This run uses the ASAP7 PDK with modified .lib files. The gates' delay, capacitance and power values were changed, so the results differ from those of the original ASAP7. The other PDK files (.lef, .gds, wire RC) are unchanged.

$ cat src/rtl/sram1rw_req_ctrl_pkg.sv
// Shared types and helpers for the SRAM1RW request controller.
// Holds the FSM state encoding, default geometry and the byte-merge helper.
package sram_ctrl_pkg;

  localparam int DEF_ADDR_WIDTH = 7;
  localparam int DEF_DATA_WIDTH = 64;

  typedef enum logic {
    IDLE  = 1'b0,
    MERGE = 1'b1
  } state_e;

  // Select the new byte where the write enable is set, otherwise keep the old byte.
  function automatic logic [7:0] merge_byte(input logic en, input logic [7:0] new_byte,
                                            input logic [7:0] old_byte);
    return en ? new_byte : old_byte;
  endfunction

endpackage

$ cat src/rtl/sram1rw_req_ctrl_if.sv
// User-side request and read-response channels of the SRAM1RW controller.
// The master drives requests and accepts responses; the controller is the slave.
interface sram1rw_req_ctrl_if
  import sram_ctrl_pkg::*;
#(
  parameter int ADDR_WIDTH = DEF_ADDR_WIDTH,
  parameter int DATA_WIDTH = DEF_DATA_WIDTH
) ();
  localparam int MASK_WIDTH = DATA_WIDTH / 8;

  logic                  req_valid;
  logic                  req_ready;
  logic                  req_write;
  logic [ADDR_WIDTH-1:0] req_addr;
  logic [DATA_WIDTH-1:0] req_wdata;
  logic [MASK_WIDTH-1:0] req_wmask;
  logic                  resp_valid;
  logic                  resp_ready;
  logic [DATA_WIDTH-1:0] resp_rdata;

  modport master (
    output req_valid, req_write, req_addr, req_wdata, req_wmask, resp_ready,
    input  req_ready, resp_valid, resp_rdata
  );

  modport slave (
    input  req_valid, req_write, req_addr, req_wdata, req_wmask, resp_ready,
    output req_ready, resp_valid, resp_rdata
  );

endinterface

$ cat src/rtl/sram1rw_req_ctrl_resp_fifo.sv
// Small synchronous FIFO holding read responses the consumer has not yet taken.
// The head word is visible combinationally so it can be presented without an extra cycle.
module sram_resp_fifo #(
  parameter  int DEPTH      = 2,
  parameter  int DATA_WIDTH = 64,
  localparam int CNT_W      = $clog2(DEPTH + 1),
  localparam int PTR_W      = (DEPTH > 1) ? $clog2(DEPTH) : 1
) (
  input  logic                  clock,
  input  logic                  reset,
  input  logic                  enq,
  input  logic [DATA_WIDTH-1:0] enq_data,
  input  logic                  deq,
  output logic [DATA_WIDTH-1:0] deq_data,
  output logic                  full,
  output logic                  empty,
  output logic [CNT_W-1:0]      count
);

  logic [DATA_WIDTH-1:0] mem_reg [DEPTH];
  logic [PTR_W-1:0]      wr_ptr_reg;
  logic [PTR_W-1:0]      rd_ptr_reg;
  logic [CNT_W-1:0]      count_reg;
  logic                  do_enq;
  logic                  do_deq;

  assign full     = (count_reg == CNT_W'(DEPTH));
  assign empty    = (count_reg == '0);
  assign count    = count_reg;
  assign deq_data = mem_reg[rd_ptr_reg];

  // A full FIFO may still accept a word when the head leaves in the same cycle.
  assign do_enq = enq && (!full || deq);
  assign do_deq = deq && !empty;

  always_ff @(posedge clock) begin
    if (reset) begin
      wr_ptr_reg <= '0;
      rd_ptr_reg <= '0;
      count_reg  <= '0;
    end else begin
      if (do_enq) begin
        wr_ptr_reg <= (wr_ptr_reg == PTR_W'(DEPTH - 1)) ? '0 : wr_ptr_reg + 1'b1;
      end
      if (do_deq) begin
        rd_ptr_reg <= (rd_ptr_reg == PTR_W'(DEPTH - 1)) ? '0 : rd_ptr_reg + 1'b1;
      end
      count_reg <= count_reg + CNT_W'(do_enq) - CNT_W'(do_deq);
    end
  end

  always_ff @(posedge clock) begin
    if (do_enq) begin
      mem_reg[wr_ptr_reg] <= enq_data;
    end
  end

endmodule

$ cat src/rtl/sram1rw_req_ctrl.sv
// Initiator-side controller for a single-port SRAM1RW macro: drives the macro pins,
// absorbs its one-cycle read latency and emulates byte-masked writes via read-modify-write.
module sram1rw_req_ctrl
  import sram_ctrl_pkg::*;
#(
  parameter int ADDR_WIDTH = DEF_ADDR_WIDTH,
  parameter int DATA_WIDTH = DEF_DATA_WIDTH,
  parameter int RESP_DEPTH = 2
) (
  input  logic                  clock,
  input  logic                  reset,
  sram1rw_req_ctrl_if.slave     bus,
  output logic [ADDR_WIDTH-1:0] sram_a,
  output logic                  sram_csb,
  output logic                  sram_web,
  output logic                  sram_oeb,
  output logic [DATA_WIDTH-1:0] sram_i,
  input  logic [DATA_WIDTH-1:0] sram_o
);

  localparam int MASK_WIDTH = DATA_WIDTH / 8;
  localparam int CNT_W      = $clog2(RESP_DEPTH + 1);

  state_e                state_reg, state_next;
  logic                  rd_pending_reg, rd_pending_next;
  logic [ADDR_WIDTH-1:0] addr_reg;
  logic [DATA_WIDTH-1:0] wdata_reg;
  logic [MASK_WIDTH-1:0] mask_reg;
  logic                  latch_en;
  logic [DATA_WIDTH-1:0] merged_data;

  logic                  req_ready;
  logic                  resp_valid;
  logic [DATA_WIDTH-1:0] resp_rdata;
  logic                  fifo_enq;
  logic                  fifo_deq;
  logic [DATA_WIDTH-1:0] fifo_head;
  logic                  fifo_full;
  logic                  fifo_empty;
  logic [CNT_W-1:0]      fifo_count;
  logic [CNT_W:0]        credit_sum;
  logic                  read_credit;
  logic                  full_mask;

  generate
    for (genvar gi = 0; gi < MASK_WIDTH; gi++) begin : g_merge
      assign merged_data[gi*8 +: 8] =
        merge_byte(mask_reg[gi], wdata_reg[gi*8 +: 8], sram_o[gi*8 +: 8]);
    end
  endgenerate

  // A read may only launch if its response has a guaranteed FIFO slot.
  assign credit_sum  = {1'b0, fifo_count} + {{CNT_W{1'b0}}, rd_pending_reg};
  assign read_credit = (credit_sum < (CNT_W + 1)'(RESP_DEPTH));
  assign full_mask   = &bus.req_wmask;

  always_comb begin
    state_next      = state_reg;
    rd_pending_next = 1'b0;
    latch_en        = 1'b0;
    req_ready       = 1'b0;
    sram_csb        = 1'b1;
    sram_web        = 1'b1;
    sram_oeb        = 1'b1;
    sram_a          = '0;
    sram_i          = '0;
    if (!reset) begin
      case (state_reg)
        IDLE: begin
          req_ready = bus.req_write ? 1'b1 : read_credit;
          if (bus.req_valid && req_ready) begin
            sram_csb = 1'b0;
            sram_a   = bus.req_addr;
            if (!bus.req_write) begin
              sram_oeb        = 1'b0;
              rd_pending_next = 1'b1;
            end else if (full_mask) begin
              sram_web = 1'b0;
              sram_i   = bus.req_wdata;
            end else begin
              // Fetch the old word; its response is consumed by MERGE, not the user.
              sram_oeb   = 1'b0;
              latch_en   = 1'b1;
              state_next = MERGE;
            end
          end
        end
        MERGE: begin
          sram_csb   = 1'b0;
          sram_web   = 1'b0;
          sram_a     = addr_reg;
          sram_i     = merged_data;
          state_next = IDLE;
        end
        default: state_next = IDLE;
      endcase
    end
  end

  always_comb begin
    resp_valid = 1'b0;
    resp_rdata = fifo_head;
    fifo_enq   = 1'b0;
    fifo_deq   = 1'b0;
    if (!reset) begin
      if (fifo_empty) begin
        if (rd_pending_reg) begin
          resp_valid = 1'b1;
          resp_rdata = sram_o;
          fifo_enq   = !bus.resp_ready;
        end
      end else begin
        resp_valid = 1'b1;
        fifo_enq   = rd_pending_reg;
        fifo_deq   = bus.resp_ready;
      end
    end
  end

  assign bus.req_ready  = req_ready;
  assign bus.resp_valid = resp_valid;
  assign bus.resp_rdata = resp_rdata;

  always_ff @(posedge clock) begin
    if (reset) begin
      state_reg      <= IDLE;
      rd_pending_reg <= 1'b0;
      addr_reg       <= '0;
      wdata_reg      <= '0;
      mask_reg       <= '0;
    end else begin
      state_reg      <= state_next;
      rd_pending_reg <= rd_pending_next;
      if (latch_en) begin
        addr_reg  <= bus.req_addr;
        wdata_reg <= bus.req_wdata;
        mask_reg  <= bus.req_wmask;
      end
    end
  end

  sram_resp_fifo #(
    .DEPTH      (RESP_DEPTH),
    .DATA_WIDTH (DATA_WIDTH)
  ) u_resp_fifo (
    .clock    (clock),
    .reset    (reset),
    .enq      (fifo_enq),
    .enq_data (sram_o),
    .deq      (fifo_deq),
    .deq_data (fifo_head),
    .full     (fifo_full),
    .empty    (fifo_empty),
    .count    (fifo_count)
  );

  // Full flag is implied by the credit check; kept for observability only.
  logic unused_full;
  assign unused_full = fifo_full;

endmodule

$ cat src/flat_wrapper.sv
// flat-port wrapper written by rule: the top's interface ports become plain ports
module sram1rw_req_ctrl_flat import sram_ctrl_pkg::*;
#(
  parameter int ADDR_WIDTH = DEF_ADDR_WIDTH,
  parameter int DATA_WIDTH = DEF_DATA_WIDTH,
  parameter int RESP_DEPTH = 2
)
  (clock, reset, sram_a, sram_csb, sram_web, sram_oeb, sram_i, sram_o, bus_req_valid, bus_req_write, bus_req_addr, bus_req_wdata, bus_req_wmask, bus_resp_ready, bus_req_ready, bus_resp_valid, bus_resp_rdata);
  sram1rw_req_ctrl_if #(.ADDR_WIDTH(ADDR_WIDTH), .DATA_WIDTH(DATA_WIDTH)) bus_i ();
  input  logic clock;
  input  logic reset;
  output logic [ADDR_WIDTH-1:0] sram_a;
  output logic sram_csb;
  output logic sram_web;
  output logic sram_oeb;
  output logic [DATA_WIDTH-1:0] sram_i;
  input  logic [DATA_WIDTH-1:0] sram_o;
  input wire logic [$bits(bus_i.req_valid)-1:0] bus_req_valid;
  input wire logic [$bits(bus_i.req_write)-1:0] bus_req_write;
  input wire logic [$bits(bus_i.req_addr)-1:0] bus_req_addr;
  input wire logic [$bits(bus_i.req_wdata)-1:0] bus_req_wdata;
  input wire logic [$bits(bus_i.req_wmask)-1:0] bus_req_wmask;
  input wire logic [$bits(bus_i.resp_ready)-1:0] bus_resp_ready;
  output wire logic [$bits(bus_i.req_ready)-1:0] bus_req_ready;
  output wire logic [$bits(bus_i.resp_valid)-1:0] bus_resp_valid;
  output wire logic [$bits(bus_i.resp_rdata)-1:0] bus_resp_rdata;
  assign bus_i.req_valid = bus_req_valid;
  assign bus_i.req_write = bus_req_write;
  assign bus_i.req_addr = bus_req_addr;
  assign bus_i.req_wdata = bus_req_wdata;
  assign bus_i.req_wmask = bus_req_wmask;
  assign bus_i.resp_ready = bus_resp_ready;
  assign bus_req_ready = bus_i.req_ready;
  assign bus_resp_valid = bus_i.resp_valid;
  assign bus_resp_rdata = bus_i.resp_rdata;
  sram1rw_req_ctrl #(.ADDR_WIDTH(ADDR_WIDTH), .DATA_WIDTH(DATA_WIDTH), .RESP_DEPTH(RESP_DEPTH)) u_core (.clock(clock), .reset(reset), .bus(bus_i), .sram_a(sram_a), .sram_csb(sram_csb), .sram_web(sram_web), .sram_oeb(sram_oeb), .sram_i(sram_i), .sram_o(sram_o));
endmodule
$ cat config.mk
export PLATFORM = asap7
export DESIGN_NAME = sram1rw_req_ctrl_flat
export DESIGN_NICKNAME = d
export VERILOG_FILES = /design/src/rtl/sram1rw_req_ctrl_pkg.sv /design/src/rtl/sram1rw_req_ctrl_if.sv /design/src/rtl/sram1rw_req_ctrl_resp_fifo.sv /design/src/rtl/sram1rw_req_ctrl.sv /design/src/flat_wrapper.sv
export SDC_FILE = /design/constraint.sdc
export NUM_CORES = 1
export LEC_CHECK = 0
export CORE_MARGIN = 3
export CORE_UTILIZATION = 25
export CORNER = WC
export DETAILED_ROUTE_END_ITERATION = 10
export DONT_BUFFER_PORTS = 1
export GPL_ROUTABILITY_DRIVEN = 1
export GPL_TIMING_DRIVEN = 0
export REMOVE_ABC_BUFFERS = 1
export SYNTH_ARGS = -nofsm -noshare
export SYNTH_HDL_FRONTEND = slang
export SYNTH_HIERARCHICAL = 1
export SYNTH_MINIMUM_KEEP_SIZE = 0
export SYNTH_SLANG_ARGS = --single-unit
export WC_NLDM_LIB_FILES = /design/modified/asap7sc7p5t_AO_RVT_SS_nldm_211120.lib /design/modified/asap7sc7p5t_INVBUF_RVT_SS_nldm_220122.lib /design/modified/asap7sc7p5t_OA_RVT_SS_nldm_211120.lib /design/modified/asap7sc7p5t_SIMPLE_RVT_SS_nldm_211120.lib /design/modified/asap7sc7p5t_SEQ_RVT_SS_nldm_220123.lib
$ cat constraint.sdc
# times in ps, capacitances in fF
create_clock -name clock -period 670 [get_ports clock]
set_input_delay 33.5 -clock clock [delete_from_list [all_inputs] [get_ports clock]]
set_output_delay 33.5 -clock clock [all_outputs]
set_load 5 [all_outputs]
$ cat asap7_excerpts/config.mk
# From asap7/config.mk (excerpt)
# A value set with ?= is a default, which the design's own settings replace.
export DONT_USE_CELLS          = *x1p*_ASAP7* *xp*_ASAP7*
export DONT_USE_CELLS          += SDF* ICG*
export IO_PLACER_H             ?= M4
export IO_PLACER_V             ?= M5
export PLACE_DENSITY ?= 0.60
export MIN_ROUTING_LAYER       ?= M2
export MIN_CLK_ROUTING_LAYER   ?= M4
export MAX_ROUTING_LAYER       ?= M7
$ cat asap7_excerpts/tech.lef
# From asap7/lef/asap7_tech_1x_201209.lef (excerpt)
LAYER M1
  TYPE ROUTING ;
  DIRECTION VERTICAL ;
  PITCH 0.036 ;
  WIDTH 0.018 ;
END M1
LAYER M2
  TYPE ROUTING ;
  DIRECTION HORIZONTAL ;
  WIDTH 0.018 ;
  PITCH 0.045 0.036 ;
END M2
LAYER M3
  TYPE ROUTING ;
  DIRECTION VERTICAL ;
  PITCH 0.036 ;
  WIDTH 0.018 ;
END M3
LAYER M4
  TYPE ROUTING ;
  DIRECTION HORIZONTAL ;
  PITCH 0.048 ;
  WIDTH 0.024 ;
END M4
LAYER M5
  TYPE ROUTING ;
  DIRECTION VERTICAL ;
  PITCH 0.048 ;
  WIDTH 0.024 ;
END M5
LAYER M6
  TYPE ROUTING ;
  DIRECTION HORIZONTAL ;
  PITCH 0.064 ;
  WIDTH 0.032 ;
END M6
LAYER M7
  TYPE ROUTING ;
  DIRECTION VERTICAL ;
  PITCH 0.064 ;
  WIDTH 0.032 ;
  TYPE ROUTING ;
  DIRECTION VERTICAL ;
END M7
# From asap7/lef/asap7sc7p5t_28_R_1x_220121a.lef (excerpt)
SITE asap7sc7p5t
  CLASS CORE ;
  SIZE 0.054 BY 0.270 ;
END asap7sc7p5t
$ cat asap7_excerpts/setRC.tcl
# From asap7/setRC.tcl (excerpt)
# kohm/um and fF/um, for estimates until the routed wires are extracted.
set_layer_rc -layer M2 -resistance 4.62311E-02 -capacitance 1.84542E-01
set_layer_rc -layer M3 -resistance 3.63251E-02 -capacitance 1.53955E-01
set_layer_rc -layer M4 -resistance 2.03083E-02 -capacitance 1.89434E-01
set_layer_rc -layer M5 -resistance 1.93005E-02 -capacitance 1.71593E-01
set_layer_rc -layer M6 -resistance 1.18619E-02 -capacitance 1.76146E-01
set_layer_rc -layer M7 -resistance 1.25311E-02 -capacitance 1.47030E-01
set_wire_rc -signal -resistance 3.23151E-02 -capacitance 1.73323E-01
set_wire_rc -clock -resistance 5.13971E-02 -capacitance 1.44549E-01
$ cat asap7_excerpts/modified/cells.lib
/* modified .lib: these are not the original PDK's values */
/* An excerpt, not the whole library; the values are the modified ones that the flow read. Cells:
   for some kinds of gate, the type with the most total area after synthesis of run 1. It also
   covers part of the worst setup path after synthesis of run 1. Some of that path's arcs have their
   delay table, with only the index points near the path's slews and loads. Further tables are
   examples, with their first few index points only. All files have the units and conditions of the
   first. Other cells, attributes and tables are omitted. */
/* /design/modified/asap7sc7p5t_AO_RVT_SS_nldm_211120.lib (modified) */
library (asap7sc7p5t_AO_RVT_SS_nldm_211120) {
  delay_model : table_lookup;
  capacitive_load_unit (1,ff);
  leakage_power_unit : "1pW";
  time_unit : "1ps";
  voltage_unit : "1V";
  nom_voltage : 0.63;
  lu_table_template (delay_template_7x7_x1) {
    variable_1 : input_net_transition;
    variable_2 : total_output_net_capacitance;
  }
  power_lut_template (power_template_7x7_x1) {
    variable_1 : input_transition_time;
    variable_2 : total_output_net_capacitance;
  }
  cell (AO21x1_ASAP7_75t_R) {
    area : 0.08748;
    leakage_power () {
      value : 1116.9;
    }
    pin (Y) {
      direction : output;
      function : "(A1 * A2) + (B)";
      internal_power () {
        related_pin : "B";
        when : "(!A1 * !A2)";
        rise_power (power_template_7x7_x1) {
          index_1 ("5, 10");
          index_2 ("0.72, 1.44, 2.88");
          values ( \
            "0.0891728, 0.0920981, 0.0943337", \
            "0.0865898, 0.0896282, 0.0920751" \
          );
        }
      }
    }
    pin (A1) {
      direction : input;
      capacitance : 0.555666;
    }
    pin (A2) {
      direction : input;
      capacitance : 0.570512;
    }
    pin (B) {
      direction : input;
      capacitance : 0.571472;
    }
  }
  cell (AO31x2_ASAP7_75t_R) {
    area : 0.23328;
    pin (Y) {
      direction : output;
      function : "(A1 * A2 * A3) + (B)";
      timing () {
        related_pin : "A3";
        timing_sense : positive_unate;
        timing_type : combinational;
        cell_fall (delay_template_7x7_x1) {
          index_1 ("20, 40");
          index_2 ("2.88, 5.76");
          values ( \
            "26.1739, 31.5815", \
            "29.4704, 34.8935" \
          );
        }
      }
    }
    pin (A1) {
      direction : input;
      capacitance : 1.10684;
    }
    pin (A2) {
      direction : input;
      capacitance : 1.02839;
    }
    pin (A3) {
      direction : input;
      capacitance : 1.01831;
    }
    pin (B) {
      direction : input;
      capacitance : 0.927958;
    }
  }
}
/* /design/modified/asap7sc7p5t_INVBUF_RVT_SS_nldm_220122.lib (modified) */
library (asap7sc7p5t_INVBUF_RVT_SS_nldm_211120) {
  lu_table_template (delay_template_7x7_x1) {
    variable_1 : input_net_transition;
    variable_2 : total_output_net_capacitance;
  }
  cell (BUFx2_ASAP7_75t_R) {
    area : 0.0729;
    leakage_power () {
      value : 1169.26;
    }
    pin (Y) {
      direction : output;
      function : "A";
      timing () {
        related_pin : "A";
        timing_sense : positive_unate;
        timing_type : combinational;
        cell_rise (delay_template_7x7_x1) {
          index_1 ("20, 40, 80");
          index_2 ("1.44, 2.88, 5.76, 11.52, 23.04");
          values ( \
            "31.9898, 37.6323, 47.9787, 67.9771, 107.568", \
            "39.2711, 44.9356, 55.2916, 75.2002, 114.801", \
            "50.176, 56.0001, 66.4917, 86.5407, 126.012" \
          );
        }
      }
    }
    pin (A) {
      direction : input;
      capacitance : 0.491305;
    }
  }
  cell (BUFx4f_ASAP7_75t_R) {
    area : 0.11664;
    pin (Y) {
      direction : output;
      function : "A";
      timing () {
        related_pin : "A";
        timing_sense : positive_unate;
        timing_type : combinational;
        cell_rise (delay_template_7x7_x1) {
          index_1 ("40, 80, 160");
          index_2 ("5.76, 11.52");
          values ( \
            "43.5337, 53.7764", \
            "53.924, 64.3211", \
            "68.6233, 79.205" \
          );
        }
      }
    }
    pin (A) {
      direction : input;
      capacitance : 0.920154;
    }
  }
  cell (INVx1_ASAP7_75t_R) {
    area : 0.04374;
    leakage_power () {
      value : 537.44;
    }
    pin (Y) {
      direction : output;
      function : "!A";
      timing () {
        related_pin : "A";
        timing_sense : negative_unate;
        timing_type : combinational;
        cell_rise (delay_template_7x7_x1) {
          index_1 ("5, 10, 20");
          index_2 ("0.72, 1.44, 2.88");
          values ( \
            "7.55138, 11.1137, 18.1478", \
            "8.89618, 12.4831, 19.5252", \
            "11.5596, 15.2219, 22.2799" \
          );
        }
      }
    }
    pin (A) {
      direction : input;
      capacitance : 0.798697;
    }
  }
}
/* /design/modified/asap7sc7p5t_OA_RVT_SS_nldm_211120.lib (modified) */
library (asap7sc7p5t_OA_RVT_SS_nldm_211120) {
  lu_table_template (delay_template_7x7_x1) {
    variable_1 : input_net_transition;
    variable_2 : total_output_net_capacitance;
  }
  power_lut_template (power_template_7x7_x1) {
    variable_1 : input_transition_time;
    variable_2 : total_output_net_capacitance;
  }
  cell (OA211x2_ASAP7_75t_R) {
    area : 0.11664;
    leakage_power () {
      value : 1728.43;
    }
    pin (Y) {
      direction : output;
      function : "(A1 * B * C) + (A2 * B * C)";
      internal_power () {
        related_pin : "C";
        when : "(!A1 * A2 * B)";
        rise_power (power_template_7x7_x1) {
          index_1 ("5, 10, 20");
          index_2 ("1.44, 2.88, 5.76");
          values ( \
            "0.102385, 0.105068, 0.108883", \
            "0.101903, 0.104594, 0.108445", \
            "0.101056, 0.10396, 0.107757" \
          );
        }
      }
    }
    pin (A1) {
      direction : input;
      capacitance : 0.61995;
    }
    pin (A2) {
      direction : input;
      capacitance : 0.659522;
    }
    pin (B) {
      direction : input;
      capacitance : 0.499971;
    }
    pin (C) {
      direction : input;
      capacitance : 0.513964;
    }
  }
  cell (OA21x2_ASAP7_75t_R) {
    area : 0.10206;
    pin (Y) {
      direction : output;
      function : "(A1 * B) + (A2 * B)";
      timing () {
        related_pin : "A2";
        timing_sense : positive_unate;
        timing_type : combinational;
        cell_rise (delay_template_7x7_x1) {
          index_1 ("20, 40, 80");
          index_2 ("1.44, 2.88");
          values ( \
            "26.1625, 30.5294", \
            "30.9657, 35.3136", \
            "38.388, 42.8138" \
          );
        }
      }
    }
    pin (A1) {
      direction : input;
      capacitance : 0.702817;
    }
    pin (A2) {
      direction : input;
      capacitance : 0.743806;
    }
    pin (B) {
      direction : input;
      capacitance : 0.728303;
    }
  }
}
/* /design/modified/asap7sc7p5t_SIMPLE_RVT_SS_nldm_211120.lib (modified) */
library (asap7sc7p5t_SIMPLE_RVT_SS_nldm_211120) {
  lu_table_template (delay_template_7x7_x1) {
    variable_1 : input_net_transition;
    variable_2 : total_output_net_capacitance;
  }
  cell (AND2x2_ASAP7_75t_R) {
    area : 0.08748;
    leakage_power () {
      value : 1445.41;
    }
    pin (Y) {
      direction : output;
      function : "(A * B)";
    }
    pin (A) {
      direction : input;
      capacitance : 0.474346;
    }
    pin (B) {
      direction : input;
      capacitance : 0.519811;
    }
  }
  cell (AND3x1_ASAP7_75t_R) {
    area : 0.08748;
    pin (Y) {
      direction : output;
      function : "(A * B * C)";
      timing () {
        related_pin : "A";
        timing_sense : positive_unate;
        timing_type : combinational;
        cell_rise (delay_template_7x7_x1) {
          index_1 ("40, 80");
          index_2 ("2.88, 5.76");
          values ( \
            "37.3273, 49.47", \
            "43.3831, 55.5976" \
          );
        }
      }
    }
    pin (A) {
      direction : input;
      capacitance : 0.581588;
    }
    pin (B) {
      direction : input;
      capacitance : 0.541801;
    }
    pin (C) {
      direction : input;
      capacitance : 0.540964;
    }
  }
  cell (NAND2x1_ASAP7_75t_R) {
    area : 0.08748;
    leakage_power () {
      value : 622.139;
    }
    pin (Y) {
      direction : output;
      function : "(!A) + (!B)";
      timing () {
        related_pin : "A";
        timing_sense : negative_unate;
        timing_type : combinational;
        cell_rise (delay_template_7x7_x1) {
          index_1 ("5, 10");
          index_2 ("0.72, 1.44, 2.88");
          values ( \
            "11.775, 15.5087, 22.8188", \
            "13.0684, 16.8342, 24.1746" \
          );
        }
      }
    }
    pin (A) {
      direction : input;
      capacitance : 1.15612;
    }
    pin (B) {
      direction : input;
      capacitance : 1.15556;
    }
  }
  cell (NOR2x1_ASAP7_75t_R) {
    area : 0.08748;
    leakage_power () {
      value : 1339;
    }
    pin (Y) {
      direction : output;
      function : "(!A * !B)";
      timing () {
        related_pin : "B";
        timing_sense : negative_unate;
        timing_type : combinational;
        cell_rise (delay_template_7x7_x1) {
          index_1 ("10, 20");
          index_2 ("5.76, 11.52");
          values ( \
            "27.5627, 49.625", \
            "29.396, 51.2937" \
          );
        }
      }
    }
    pin (A) {
      direction : input;
      capacitance : 0.977813;
    }
    pin (B) {
      direction : input;
      capacitance : 0.99388;
    }
  }
  cell (OR3x1_ASAP7_75t_R) {
    area : 0.08748;
    leakage_power () {
      value : 745.079;
    }
    pin (Y) {
      direction : output;
      function : "(A) + (B) + (C)";
      timing () {
        related_pin : "A";
        timing_sense : positive_unate;
        timing_type : combinational;
        cell_rise (delay_template_7x7_x1) {
          index_1 ("5, 10, 20");
          index_2 ("0.72, 1.44");
          values ( \
            "19.6358, 24.6103", \
            "21.4159, 26.4148", \
            "24.9659, 29.9383" \
          );
        }
      }
    }
    pin (A) {
      direction : input;
      capacitance : 0.593113;
    }
    pin (B) {
      direction : input;
      capacitance : 0.551775;
    }
    pin (C) {
      direction : input;
      capacitance : 0.552338;
    }
  }
  cell (XNOR2x2_ASAP7_75t_R) {
    area : 0.16038;
    leakage_power () {
      value : 2853.57;
    }
    pin (Y) {
      direction : output;
      function : "(A * B) + (!A * !B)";
      timing () {
        related_pin : "A";
        timing_sense : positive_unate;
        timing_type : combinational;
        when : "B";
        cell_rise (delay_template_7x7_x1) {
          index_1 ("5, 10");
          index_2 ("1.44, 2.88");
          values ( \
            "35.4485, 41.9905", \
            "36.9196, 43.464" \
          );
        }
      }
    }
    pin (A) {
      direction : input;
      capacitance : 0.811972;
    }
    pin (B) {
      direction : input;
      capacitance : 0.772912;
    }
  }
}
/* /design/modified/asap7sc7p5t_SEQ_RVT_SS_nldm_220123.lib (modified) */
library (asap7sc7p5t_SEQ_RVT_SS_nldm_220123) {
  lu_table_template (delay_template_7x7) {
    variable_1 : input_net_transition;
    variable_2 : total_output_net_capacitance;
  }
  power_lut_template (passive_power_template_7x1) {
    variable_1 : input_transition_time;
  }
  cell (DFFHQNx1_ASAP7_75t_R) {
    area : 0.2916;
    leakage_power () {
      value : 1920.43;
    }
    pin (QN) {
      direction : output;
      function : "IQN";
      timing () {
        related_pin : "CLK";
        timing_sense : non_unate;
        timing_type : rising_edge;
        cell_rise (delay_template_7x7) {
          index_1 ("5, 10");
          index_2 ("0.72, 1.44");
          values ( \
            "63.382, 70.4119", \
            "65.0445, 72.0696" \
          );
        }
      }
    }
    pin (CLK) {
      direction : input;
      capacitance : 0.571697;
      internal_power () {
        when : "(!D * !QN)";
        fall_power (passive_power_template_7x1) {
          index_1 ("5, 10");
          values ( \
            "0.34299, 0.341391" \
          );
        }
      }
    }
    pin (D) {
      direction : input;
      capacitance : 0.671649;
    }
    ff (IQN,IQNN) {
      clocked_on : "CLK";
      next_state : "!D";
    }
  }
}
# results with the modified .lib
* Word level (Yosys, flattened, before mapping) *
Memories as Yosys holds them, arrays and structs flattened. A register that Yosys moved wholly into a read port is not among the register bits.
Index checks and enable logic that the tools add are counted.

word-level totals
  bits in writable memories = 128
  latch bits = 0
  input bits = 148
  memories kept = 1
  bits in registers = 85
  ROM bits = 0

memory list
  name                        words  bits a word  read ports  clocked after Yosys merged registers in  wr ports  RTL line                          RTL
  u_core.u_resp_fifo.mem_reg  2      64           1           1                                        1         sram1rw_req_ctrl_resp_fifo.sv:20  logic [DATA_WIDTH-1:0] mem_reg [DEPTH];

cells by class
  div/mod/pow operators = 0
  add/subtract/negate cells = 5
  $lt $le $gt $ge = 1
  mux-type cells = 55
  multiply operators = 0
  shift operators = 0
  eq/ne operators = 1
  reductions and logical operators = 10
  bitwise gates (word level) = 2

operators by type and width
  kind                                                        count
  two-way mux 64 bit                                          7
  one-hot mux 64 bit (2 select lines)                         1
  two-way mux 8 bit                                           8
  two-way mux 1 bit                                           33
  two-way mux 7 bit                                           2
  one-hot mux 7 bit (2 select lines)                          1
  AND reduction 8 bit                                         1
  one-hot mux 1 bit (2 select lines)                          3
  adder 2 x 1 -> 3 bit                                        1
  logical AND 1 bit                                           3
  zero test 1 bit                                             3
  less-than comparator 3 x 2 -> 1 bit, second input constant  1
  OR reduction 3 bit                                          1
  adder 1 bit, second input constant                          2
  adder 2 x 1 -> 2 bit                                        1
  equality test 2 bit, second input constant                  1
  zero test 2 bit                                             1
  NOT 1 bit                                                   2
  subtractor 2 x 1 -> 2 bit                                   1
  logical OR 1 bit                                            1

* Depth between registers and ports, before layout *
Gate-level depths: netlist of run 1.

  depth after elaboration = 7
  gate-level depth with buffers = 10

* Hierarchy *
Netlist of run 1, hierarchy kept.

modules (own cells, without submodules)
  module            seq. area each (um^2)  instances  cells each  area each (um^2)
  sram1rw_req_ctrl  23.620                 1          831         89.448
  sram_resp_fifo    38.783                 1          658         86.693

* Least setup slack after synthesis of run 1 *
OpenSTA, ideal clock, no wires.

  path kind = input -> register
  start = input port reset
  end = memory u_core.u_resp_fifo.mem_reg[1][10]
  arrival = 374.3 ps
  slack = 270.3 ps
  cell stages on the path = 9
  path through = INVx1 > BUFx2 > BUFx2 > AND3x1 > INVx1 > AO31x2 > NOR2x1 > BUFx4f > OA21x2

between the ends
  longest elaborated chain between the ends = 5
  elaborated cells on any way between the ends = 6
  those cells by class = mux (4); reduce/logical (2)

ends and longest elaborated chain
  what                                     RTL line                          RTL
  start, declared                          flat_wrapper.sv:11                input logic reset;
  two-way mux 1 bit                        sram1rw_req_ctrl.sv:105           if (!reset) begin
  via u_core.fifo_deq                      sram1rw_req_ctrl.sv:36            logic fifo_deq;
  logical OR 1 bit                         sram1rw_req_ctrl_resp_fifo.sv:33  assign do_enq = enq && (!full || deq);
  logical AND 1 bit                        sram1rw_req_ctrl_resp_fifo.sv:33
  two-way mux 1 bit                        sram1rw_req_ctrl_resp_fifo.sv:53  if (do_enq) begin
  two-way mux 1 bit (implied by the code)  sram1rw_req_ctrl_resp_fifo.sv:54  mem_reg[wr_ptr_reg] <= enq_data;
  end, declared                            sram1rw_req_ctrl_resp_fifo.sv:20

The timed path passes the listed nets, and every way through them passes these cells.

* Worst setup path after layout of run 1 *
  start = register u_core.state_reg
  end = register u_core.wdata_reg[56]

between the ends
  longest elaborated chain between the ends = 2

ends and longest elaborated chain
  what                    RTL line                 RTL
  start, declared         sram1rw_req_ctrl.sv:24   state_e state_reg, state_next;
  start signal, assigned  sram1rw_req_ctrl.sv:132  state_reg <= state_next;
  two-way mux 1 bit       sram1rw_req_ctrl.sv:68   case (state_reg)
  two-way mux 1 bit       sram1rw_req_ctrl.sv:67   if (!reset) begin
  end signal, assigned    sram1rw_req_ctrl.sv:136  wdata_reg <= bus.req_wdata;
  end, declared           sram1rw_req_ctrl.sv:27   logic [DATA_WIDTH-1:0] wdata_reg;

Every way passes these cells.
A chain may end at the register's enable or synchronous reset.

* The excerpt's cells in the synthesized netlist of run 1 *
cells by type
  cell              count  area (um^2)
  DFFHQNx1          214    62.402
  AO21x1            215    18.808
  OA211x2           152    17.729
  OA21x2            133    13.574
  AND2x2            138    12.072
  NOR2x1            132    11.547
  OR3x1             131    11.460
  BUFx2             97     7.071
  INVx1             154    6.736
  NAND2x1           66     5.774
  BUFx4f            13     1.516
  XNOR2x2           2      0.321
  AND3x1            3      0.262
  AO31x2            1      0.233
  other types (13)  38     6.634
  all cells         1489   176.141

* Cell delays on the worst setup path before layout of run 1 *
OpenSTA, ideal clock, no wires.

start of the path
  path kind = input -> register
  input arrival = 33.5 ps

arcs
  cell    arc      transitions   input transition (ps)  output load (fF)  cell delay (ps)  output arrival (ps)
  INVx1   A -> Y   fall -> rise  0.0                    2.32              14.0             47.5
  BUFx2   A -> Y   rise -> rise  27.7                   4.96              47.9             95.5
  BUFx2   A -> Y   rise -> rise  43.8                   6.49              58.9             154.3
  AND3x1  A -> Y   rise -> rise  55.3                   4.13              44.9             199.3
  INVx1   A -> Y   rise -> fall  42.9                   2.60              23.7             222.9
  AO31x2  A3 -> Y  fall -> fall  26.4                   3.59              28.6             251.5
  NOR2x1  B -> Y   fall -> rise  16.7                   8.50              39.2             290.7
  BUFx4f  A -> Y   rise -> rise  75.6                   7.44              55.8             346.5
  OA21x2  A2 -> Y  rise -> rise  36.2                   0.67              27.7             374.3

end of the path
  arrival = 374.3 ps
  data required time = 644.6 ps
  slack = 270.3 ps

# results with the modified .lib
==> results of run 1 <==
-- what timing repair did --
action	4_1_cts	5_1_grt
hold buffers	338	249
pin swaps	1	0
endpoints found under the hold margin	213	167
setup endpoints to repair	5	10
gates resized for setup	1	1
-- through the flow --
stage,util,cell area [sq um]
final,0.337,233
after detailed placement,0.263,182
after global routing,0.337,233
after CTS,0.309,214
after floorplan,-,163
after global placement,0.245,170
-- critical path, cell delays in order (launching register included) --
cell and delay [ps]:
DFFHQNx3 137, BUFx12f 54, AND4x1 51, BUFx10 67
BUFx10 49, NAND2x2 56, BUFx16f 62, BUFx12f 40
OA211x2 38, BUFx2 29
-- power by group through the flow --
stage	Sequential, mW	Combinational, mW	Clock [mW]
2_1_floorplan	0.314	0.209	0
3_5_place_dp	0.317	0.241	0
5_1_grt	0.311	0.330	0.315
6_report	0.309	0.315	0.303
4_1_cts	0.309	0.295	0.305
3_3_place_gp	0.317	0.234	0
-- area by class of cell --
type / count / area (sq um)
clock inverters: 7 / 0.889
flip-flops and latches: 214 / 62.5
inverters: 156 / 6.97
multi-input cells: 987 / 93.6
repair buffers: 643 / 56.2
well taps: 243 / 7.09
clock buffers: 22 / 5.92
fillers: 2927 / 460
-- layout by cell type (no fill, tap or decap), types with 2 or more instances in the layout --
cell type / instances
AO21x1: 215
AOI211x1: 2
BUFx10: 10
AOI21x1: 2
AND2x2: 137
BUFx12: 7
OR3x1: 130
INVx3: 4
NAND2x1: 66
OA211x2: 152
DFFHQNx3: 3
OA21x2: 133
INVx5: 3
AND4x1: 5
BUFx8: 3
BUFx6f: 16
XNOR2x2: 2
BUFx12f: 7
AND3x1: 3
NOR2x1: 132
INVx1: 152
BUFx2: 587
DFFHQNx1: 210
BUFx16f: 34
OAI21x1: 2
-- per-layer routing --
layer | track usage | part of all wire | wire length [um]
M7 | 0 | 0 | 0
M2 | 0.135 | 0.34 | 2200
M6 | 0 | 0 | 0
M4 | 0.0396 | 0.14 | 918
M3 | 0.127 | 0.45 | 2950
M5 | 0.0244 | 0.066 | 429
-- worst paths after layout --
path | start | end | slack [ps] | cells after the start
worst max-delay path | u_core/state_reg$_SDFF_PP0_ | u_core/wdata_reg[56]$_SDFFE_PP0P_ | 27 | 9
worst max register to register | u_core/state_reg$_SDFF_PP0_ | u_core/wdata_reg[56]$_SDFFE_PP0P_ | 27 | 9
worst min register to register | u_core/u_resp_fifo/mem_reg[1][11]$_DFFE_PP_ | u_core/u_resp_fifo/mem_reg[1][11]$_DFFE_PP_ | 87 | 2
worst min-delay path | sram_o[61] | u_core/u_resp_fifo/mem_reg[1][61]$_DFFE_PP_ | 6 | 4
==> flow_summary.toml, run 1 <==
[cells_and_area]
num_antenna_cells = 0
drive_above_1_share = 0.547
stdcell_count = 2272
final_nets = 2167
largest_register_ffs = 128
syn2layout_area_growth_pct = 32.5

[power_and_ir_drop]
leakage_nw = 2230
p_per_area_mw_per_mm2 = 3980
internal_power_uw = 598
pwr-share-seq = 0.334
p_sw_frac = 0.353
total_power_uw = 927
pwr-share-clk = 0.326
vdd_drop_max_mv = 1.96
netSwitchingPower_uw = 327
p_comb_frac = 0.340

[sta]
post-route-period-util = 0.960
slew_headroom = 0.155
worstMarginPinSlew_ps = 270
period_minus_slack_ps = 643
worst_hold_slack_ps = 6.14
fmax_mhz = 1560
hold_viol = 0
setup_viol = 0
final.setup.tns_ps = 0
drv_slew = 0
rsz0062_at_grt = "no"
clock_skew_ps = 12.0
fin_ws_ps = 26.9

[global_route]
grt_usage = 0.0666
grt_pass1_wl_um = 8760
grt_pass1_vias = 13676
grt_max_degree = 67
grt-ovfl-total = 0

[synth]
ys.warnings.count = 34
syn_avg_cell_area_sq_um = 0.118
syn_inst = 1488
synth_area_sq_um = 176

[placement]
pre_cts_slack_ps = 19.1
gp_congestion = 0.529
dp_cells = 1652
hpwl_um = 4290
numPortBuffers = 0

[floorplanning]
rows = 97
die_width_um = 32.5
core_region_area_sq_um = 693
die_area_sq_mm = 0.00106
ios = 288
start_util = 0.254
die_h_um = 32.5

[status]
outcome = "complete, no violations"

[cts]
cts_tree = "built"
clk_path_buf_depth = 3
clock-sinks = 214
cts.clk_slew.worst_paths_ps = 27
root_buffer = "BUFx8"
htreeDepth = 1
cts_made_buffers = 17
insertion_delay_ps = 133
cts_setup_buffers = 0

[setup_path]
worstPathArrival_ps = 757
required_ps = 784
crit_fanout = 21
startpoint_type = "flop"
cp-end-kind = "flop"
worstSetupPathType = "flop to flop"

[drt]
num_vias = 16165
first_pass_iters = 4
routedWlPerCell_um = 2.86
vias_per_cell = 7.11
final_antenna_net_count = 0
drc = 0
drt_wl_total_um = 6510
drtIter0Drc = 404

[hold_path]
min_path_type = "input pin to flop"

[job]
cap_violations = 0
Note: power is estimated with default switching activity, not from simulation.
==> run 2, diff against run 1 <==
==> constraint.sdc (replaced) <==
# times in ps, capacitances in fF
create_clock -name clock -period 670 [get_ports clock]
set_input_delay 134 -clock clock [delete_from_list [all_inputs] [get_ports clock]]
set_output_delay 134 -clock clock [all_outputs]
set_load 5 [all_outputs]
# results with the modified .lib
==> flow_summary.toml, run 2 (synthesis gave the netlist of run 1 again) <==
[setup_path]
worstPathArrival_ps = 513
cp-end-kind = "output pin"
path_buf_inv = 3
worst_path_largest_cell_delay_ps = 84
critPathMostFrequentCell = "BUFx10"
cp-startpoint = "u_core/rd_pending_reg$_SDFF_PP0_"
crit_fanout = 17
startpoint_type = "flop"
r2r-start = "u_core/state_reg$_SDFF_PP0_"
required_ps = 536
cp_slowest_cell = "DFFHQNx1"
crit_chain = "INVx1, AND3x1, BUFx10, BUFx10, AND2x2, AO21x1"
critPathTopFamily = "buffers and inverters"
worstSetupPathType = "flop to output pin"

[global_route]
grt_max_degree = 67
grt-ovfl-total = 0
grt_usage = 0.0647
grt_pass1_vias = 12268
grt_pass1_wl_um = 8420

[cts]
insertion_delay_ps = 134
clock-sinks = 214
htreeDepth = 1
cts_made_buffers = 17
cts_tree = "built"
root_buffer = "BUFx8"
cts.clk_slew.worst_paths_ps = 26
clk_path_buf_depth = 3

[drt]
num_vias = 13609
final_antenna_net_count = 0
wl_m3_um = 2630
vias_per_cell = 7.74
routedWlPerCell_um = 3.45
first_pass_iters = 4
drtIter0Drc = 356
m2_length_um = 2180
dr_wl_m4_um = 820
drt_wl_total_um = 6060
drc = 0

[sta]
rsz0062_at_grt = "no"
drv_slew = 0
period_minus_slack_ps = 647
final.setup.tns_ps = 0
clock_skew_ps = 12.5
post-route-period-util = 0.966
hold_viol = 0
worstMarginPinSlew_ps = 265
slew_headroom = 0.173
setup_viol = 0
fin_ws_ps = 22.6
fmax_mhz = 1540

[floorplanning]
die_width_um = 32.5
ios = 288
core_region_area_sq_um = 693
rows = 97
start_util = 0.254
die_h_um = 32.5
die_area_sq_mm = 0.00106

[cells_and_area]
utilization = 0.282
largest_register_ffs = 128
final_nets = 1654
layout_commonest_cell = "AO21x1"
num_antenna_cells = 0
layout_common_cells = "AO21x1 (214), DFFHQNx1 (210), OA211x2 (152), INVx1 (152)"
fillers = 3003
syn2layout_area_growth_pct = 11.1
drive_above_1_share = 0.394

[power_and_ir_drop]
leakage_nw = 1870
p_per_area_mw_per_mm2 = 4380
vdd_drop_max_mv = 1.67

[placement]
numPortBuffers = 0
pre_cts_slack_ps = 11.3
hpwl_um = 4290
gp_congestion = 0.529

[hold_path]
min_path_type = "input pin to flop"
hp-start = "reset"

[status]
outcome = "complete, no violations"

[job]
cap_violations = 0
==> run 2: cell types whose count changed in the layout (fill, tap and decap cells not counted), sizes merged <==
cell and change:
OA21 +4, BUF -517
==> run 2: metrics by stage <==
| step | instance area [sq um] | instances | hold WS, ps | power (mW) |
|---|---|---|---|---|
| 3_5_place_dp | 182 | 1652 | 87.2 | 0.558 |
| 3_3_place_gp | 170 | 1600 | 87.5 | 0.552 |
| 5_1_grt | 196 | 1759 | 3.03 | 0.886 |
| 2_1_floorplan | 163 | 1357 | 85.3 | 0.523 |
| 6_report | 196 | 1759 | 11.5 | 0.857 |
| 4_1_cts | 195 | 1755 | 0.117 | 0.864 |
==> run 2: per-layer routing <==
| metal | vias to the layer above | GRT usage | part of all wire |
|---|---|---|---|
| M1 | 5037 | - | - |
| M2 | 7372 | 0.133 | 0.36 |
| M3 | 964 | 0.119 | 0.43 |
| M4 | 236 | 0.0392 | 0.14 |
| M5 | 0 | 0.0266 | 0.071 |
| M6 | 0 | 0 | 0 |
| M7 | - | 0 | 0 |
==> run 2: cell type report <==
type	count	area, sq um	area share
Multi-Input combinational cell	991	94.1	0.481
Sequential cell	214	62.5	0.320
Timing Repair Buffer	126	18.1	0.0927
Tap cell	243	7.09	0.0362
Inverter	156	6.97	0.0356
Clock buffer	22	5.92	0.0303
Clock inverter	7	0.889	0.00455
==> run 2: what timing repair did <==
item                                   CTS  global route
setup buffers                            6             1
cloned                                   3             1
setup endpoints to repair              109            77
endpoints found under the hold margin   68             1
pin swaps                                3             1
gates resized for setup                  2             1
hold buffers                            65             1
==> run 2: path summary, 6_finish.rpt <==
kind	endpoint	slack (ps)	cells past startpoint
max	bus_resp_rdata[33]	23	6
min	u_core/u_resp_fifo/count[1]$_SDFF_PP0_	12	2
max reg2reg	u_core/wdata_reg[24]$_SDFFE_PP0P_	95	8
min reg2reg	u_core/u_resp_fifo/mem_reg[1][11]$_DFFE_PP_	88	2
==> run 2: report_power, final <==
group | internal, mW | switching [mW] | leakage [nW]
sequential | 0.274 | 0.0342 | 363
clock | 0.161 | 0.140 | 87.4
combinational | 0.113 | 0.133 | 1420
total | 0.548 | 0.307 | 1870
==> run 3, diff against run 2 <==
--- a/config.mk
+++ b/config.mk
@@ -5,7 +5,6 @@
 export SDC_FILE = /design/constraint.sdc
 export NUM_CORES = 1
 export LEC_CHECK = 0
-export CORE_MARGIN = 3
 export CORE_UTILIZATION = 25
 export CORNER = WC
 export DETAILED_ROUTE_END_ITERATION = 10
# results with the modified .lib
==> flow_summary.toml, run 3 (synthesis gave the netlist of run 1 again) <==
[global_route]
grt-ovfl-total = 0
use_m4 = 0.0319
use_m2 = 0.172
grt_usage = 0.0761
grt_max_degree = 67
grt_pass1_wl_um = 7780
grtUsagem3 = 0.148
grt_pass1_vias = 12571
top_usage_layer = "M2"

[cts]
cts.clk_slew.worst_paths_ps = 26
clk_path_buf_depth = 3
insertion_delay_ps = 132
clock-sinks = 214
htreeDepth = 1
root_buffer = "BUFx8"
cts_tree = "built"
cts_made_buffers = 17

[drt]
vias_per_cell = 7.58
drc = 0
final_antenna_net_count = 0
first_pass_iters = 4
drtIter0Drc = 285
routedWlPerCell_um = 3.03
drt_wl_total_um = 5360
num_vias = 13418

[floorplanning]
core_region_area_sq_um = 693
die_area_sq_um = 814
die_width_um = 28.5
ios = 288
start_util = 0.254
rows = 97
die_h_um = 28.5

[sta]
post-route-period-util = 0.957
period_minus_slack_ps = 641
drv_slew = 0
fmax_mhz = 1560
worstMarginPinSlew_ps = 260
setup_viol = 0
slew_headroom = 0.187
rsz0062_at_grt = "no"
clock_skew_ps = 11.2
hold_viol = 0

[power_and_ir_drop]
vdd_drop_max_mv = 1.95
leakage_nw = 1930
p_sw_frac = 0.359
netSwitchingPower_uw = 305
p_comb_frac = 0.290
pwr-share-seq = 0.363
internal_power_uw = 543
p_per_area_mw_per_mm2 = 4300
pwr-share-clk = 0.347

[cells_and_area]
largest_register_ffs = 128
multiInputGateArea_sq_um = 93.7
num_antenna_cells = 0
layout.area.seq_sq_um = 62.5
final_nets = 1665
fillers = 3032
stdcell_count = 1770
drive_above_1_share = 0.401
layout_commonest_cell = "AO21x1"
fin_area_sq_um = 198
layout_common_cells = "AO21x1 (212), DFFHQNx1 (209), OA211x2 (152), INVx1 (152), AND2x2 (137)"
syn2layout_area_growth_pct = 12.4

[setup_path]
worstSetupPathType = "flop to output pin"
r2r.worst_path.cells = 8
crit_fanout = 8
worstPathArrival_ps = 507
required_ps = 536
startpoint_type = "flop"
cp-end-kind = "output pin"

[placement]
hpwl_um = 3710
gp_congestion = 0.526
dp_cells = 1653
dpl-instance-area_sq_um = 183
numPortBuffers = 0

[hold_path]
min_path_type = "input pin to flop"
holdPathStages = 2

[status]
outcome = "complete, no violations"

[job]
cap_violations = 0
run 3: stage by stage:
step	setup WS (ps)	total power [mW]	utilization	hold WS (ps)	setup TNS (ps)
after global placement	-821	0.547	0.245	87.2	-216881
after CTS	2.11	0.855	0.284	1.57	0
after detailed placement	-46.1	0.554	0.264	87.4	-507
after global routing	2.47	0.877	0.285	0.928	0
after floorplan	-454	0.523	-	85.3	-100949
final	28.5	0.850	0.285	10.5	0
run 3: path summary, 6_finish.rpt:
path | from | slack, ps | to
setup / recovery | u_core/state_reg$_SDFF_PP0_ | 29 | sram_i[47]
hold / removal | reset | 10 | u_core/u_resp_fifo/count[1]$_SDFF_PP0_
setup reg to reg | u_core/state_reg$_SDFF_PP0_ | 52 | u_core/wdata_reg[4]$_SDFFE_PP0P_
hold reg to reg | u_core/u_resp_fifo/mem_reg[1][50]$_DFFE_PP_ | 88 | u_core/u_resp_fifo/mem_reg[1][50]$_DFFE_PP_
run 3: timing repair:
action | in CTS | in global routing
hold endpoints to repair | 69 | 1
gates cloned | 5 | 0
hold buffers | 66 | 1
setup endpoints to repair | 120 | 78
pin swaps | 4 | 1
setup buffers | 13 | 4
gates resized for setup | 16 | 4
run 3: per-layer routing:
metal	routed length, um	vias up	share of wire
M6	0	0	0
M4	572	205	0.11
M2	2140	7247	0.40
M3	2410	913	0.45
M1	-	5051	-
M5	244	2	0.046
M7	0	-	0
run 3: worst max-delay path, stage by stage, from the launching register on:
cell,delay (ps)
DFFHQNx3,108
BUFx16f,46
INVx11,13
BUFx16f,29
OA21x2,36
BUFx3,39
BUFx16f,32
OA211x2,47
run 3: final cells by class:
| class | count | area share |
|---|---|---|
| multi-input cells | 987 | 0.474 |
| flip-flops and latches | 214 | 0.316 |
| repair buffers | 141 | 0.105 |
| inverters | 156 | 0.0358 |
| well taps | 243 | 0.0358 |
| clock buffers | 21 | 0.0285 |
| clock inverters | 8 | 0.00486 |
run 3: power by group through the flow:
stage          sequential (mW)  clock, mW  combinational (mW)
2_1_floorplan            0.314          0               0.209
3_3_place_gp             0.317          0               0.229
3_5_place_dp             0.317          0               0.237
4_1_cts                  0.309      0.299               0.248
5_1_grt                  0.311      0.309               0.257
6_report                 0.309      0.295               0.246
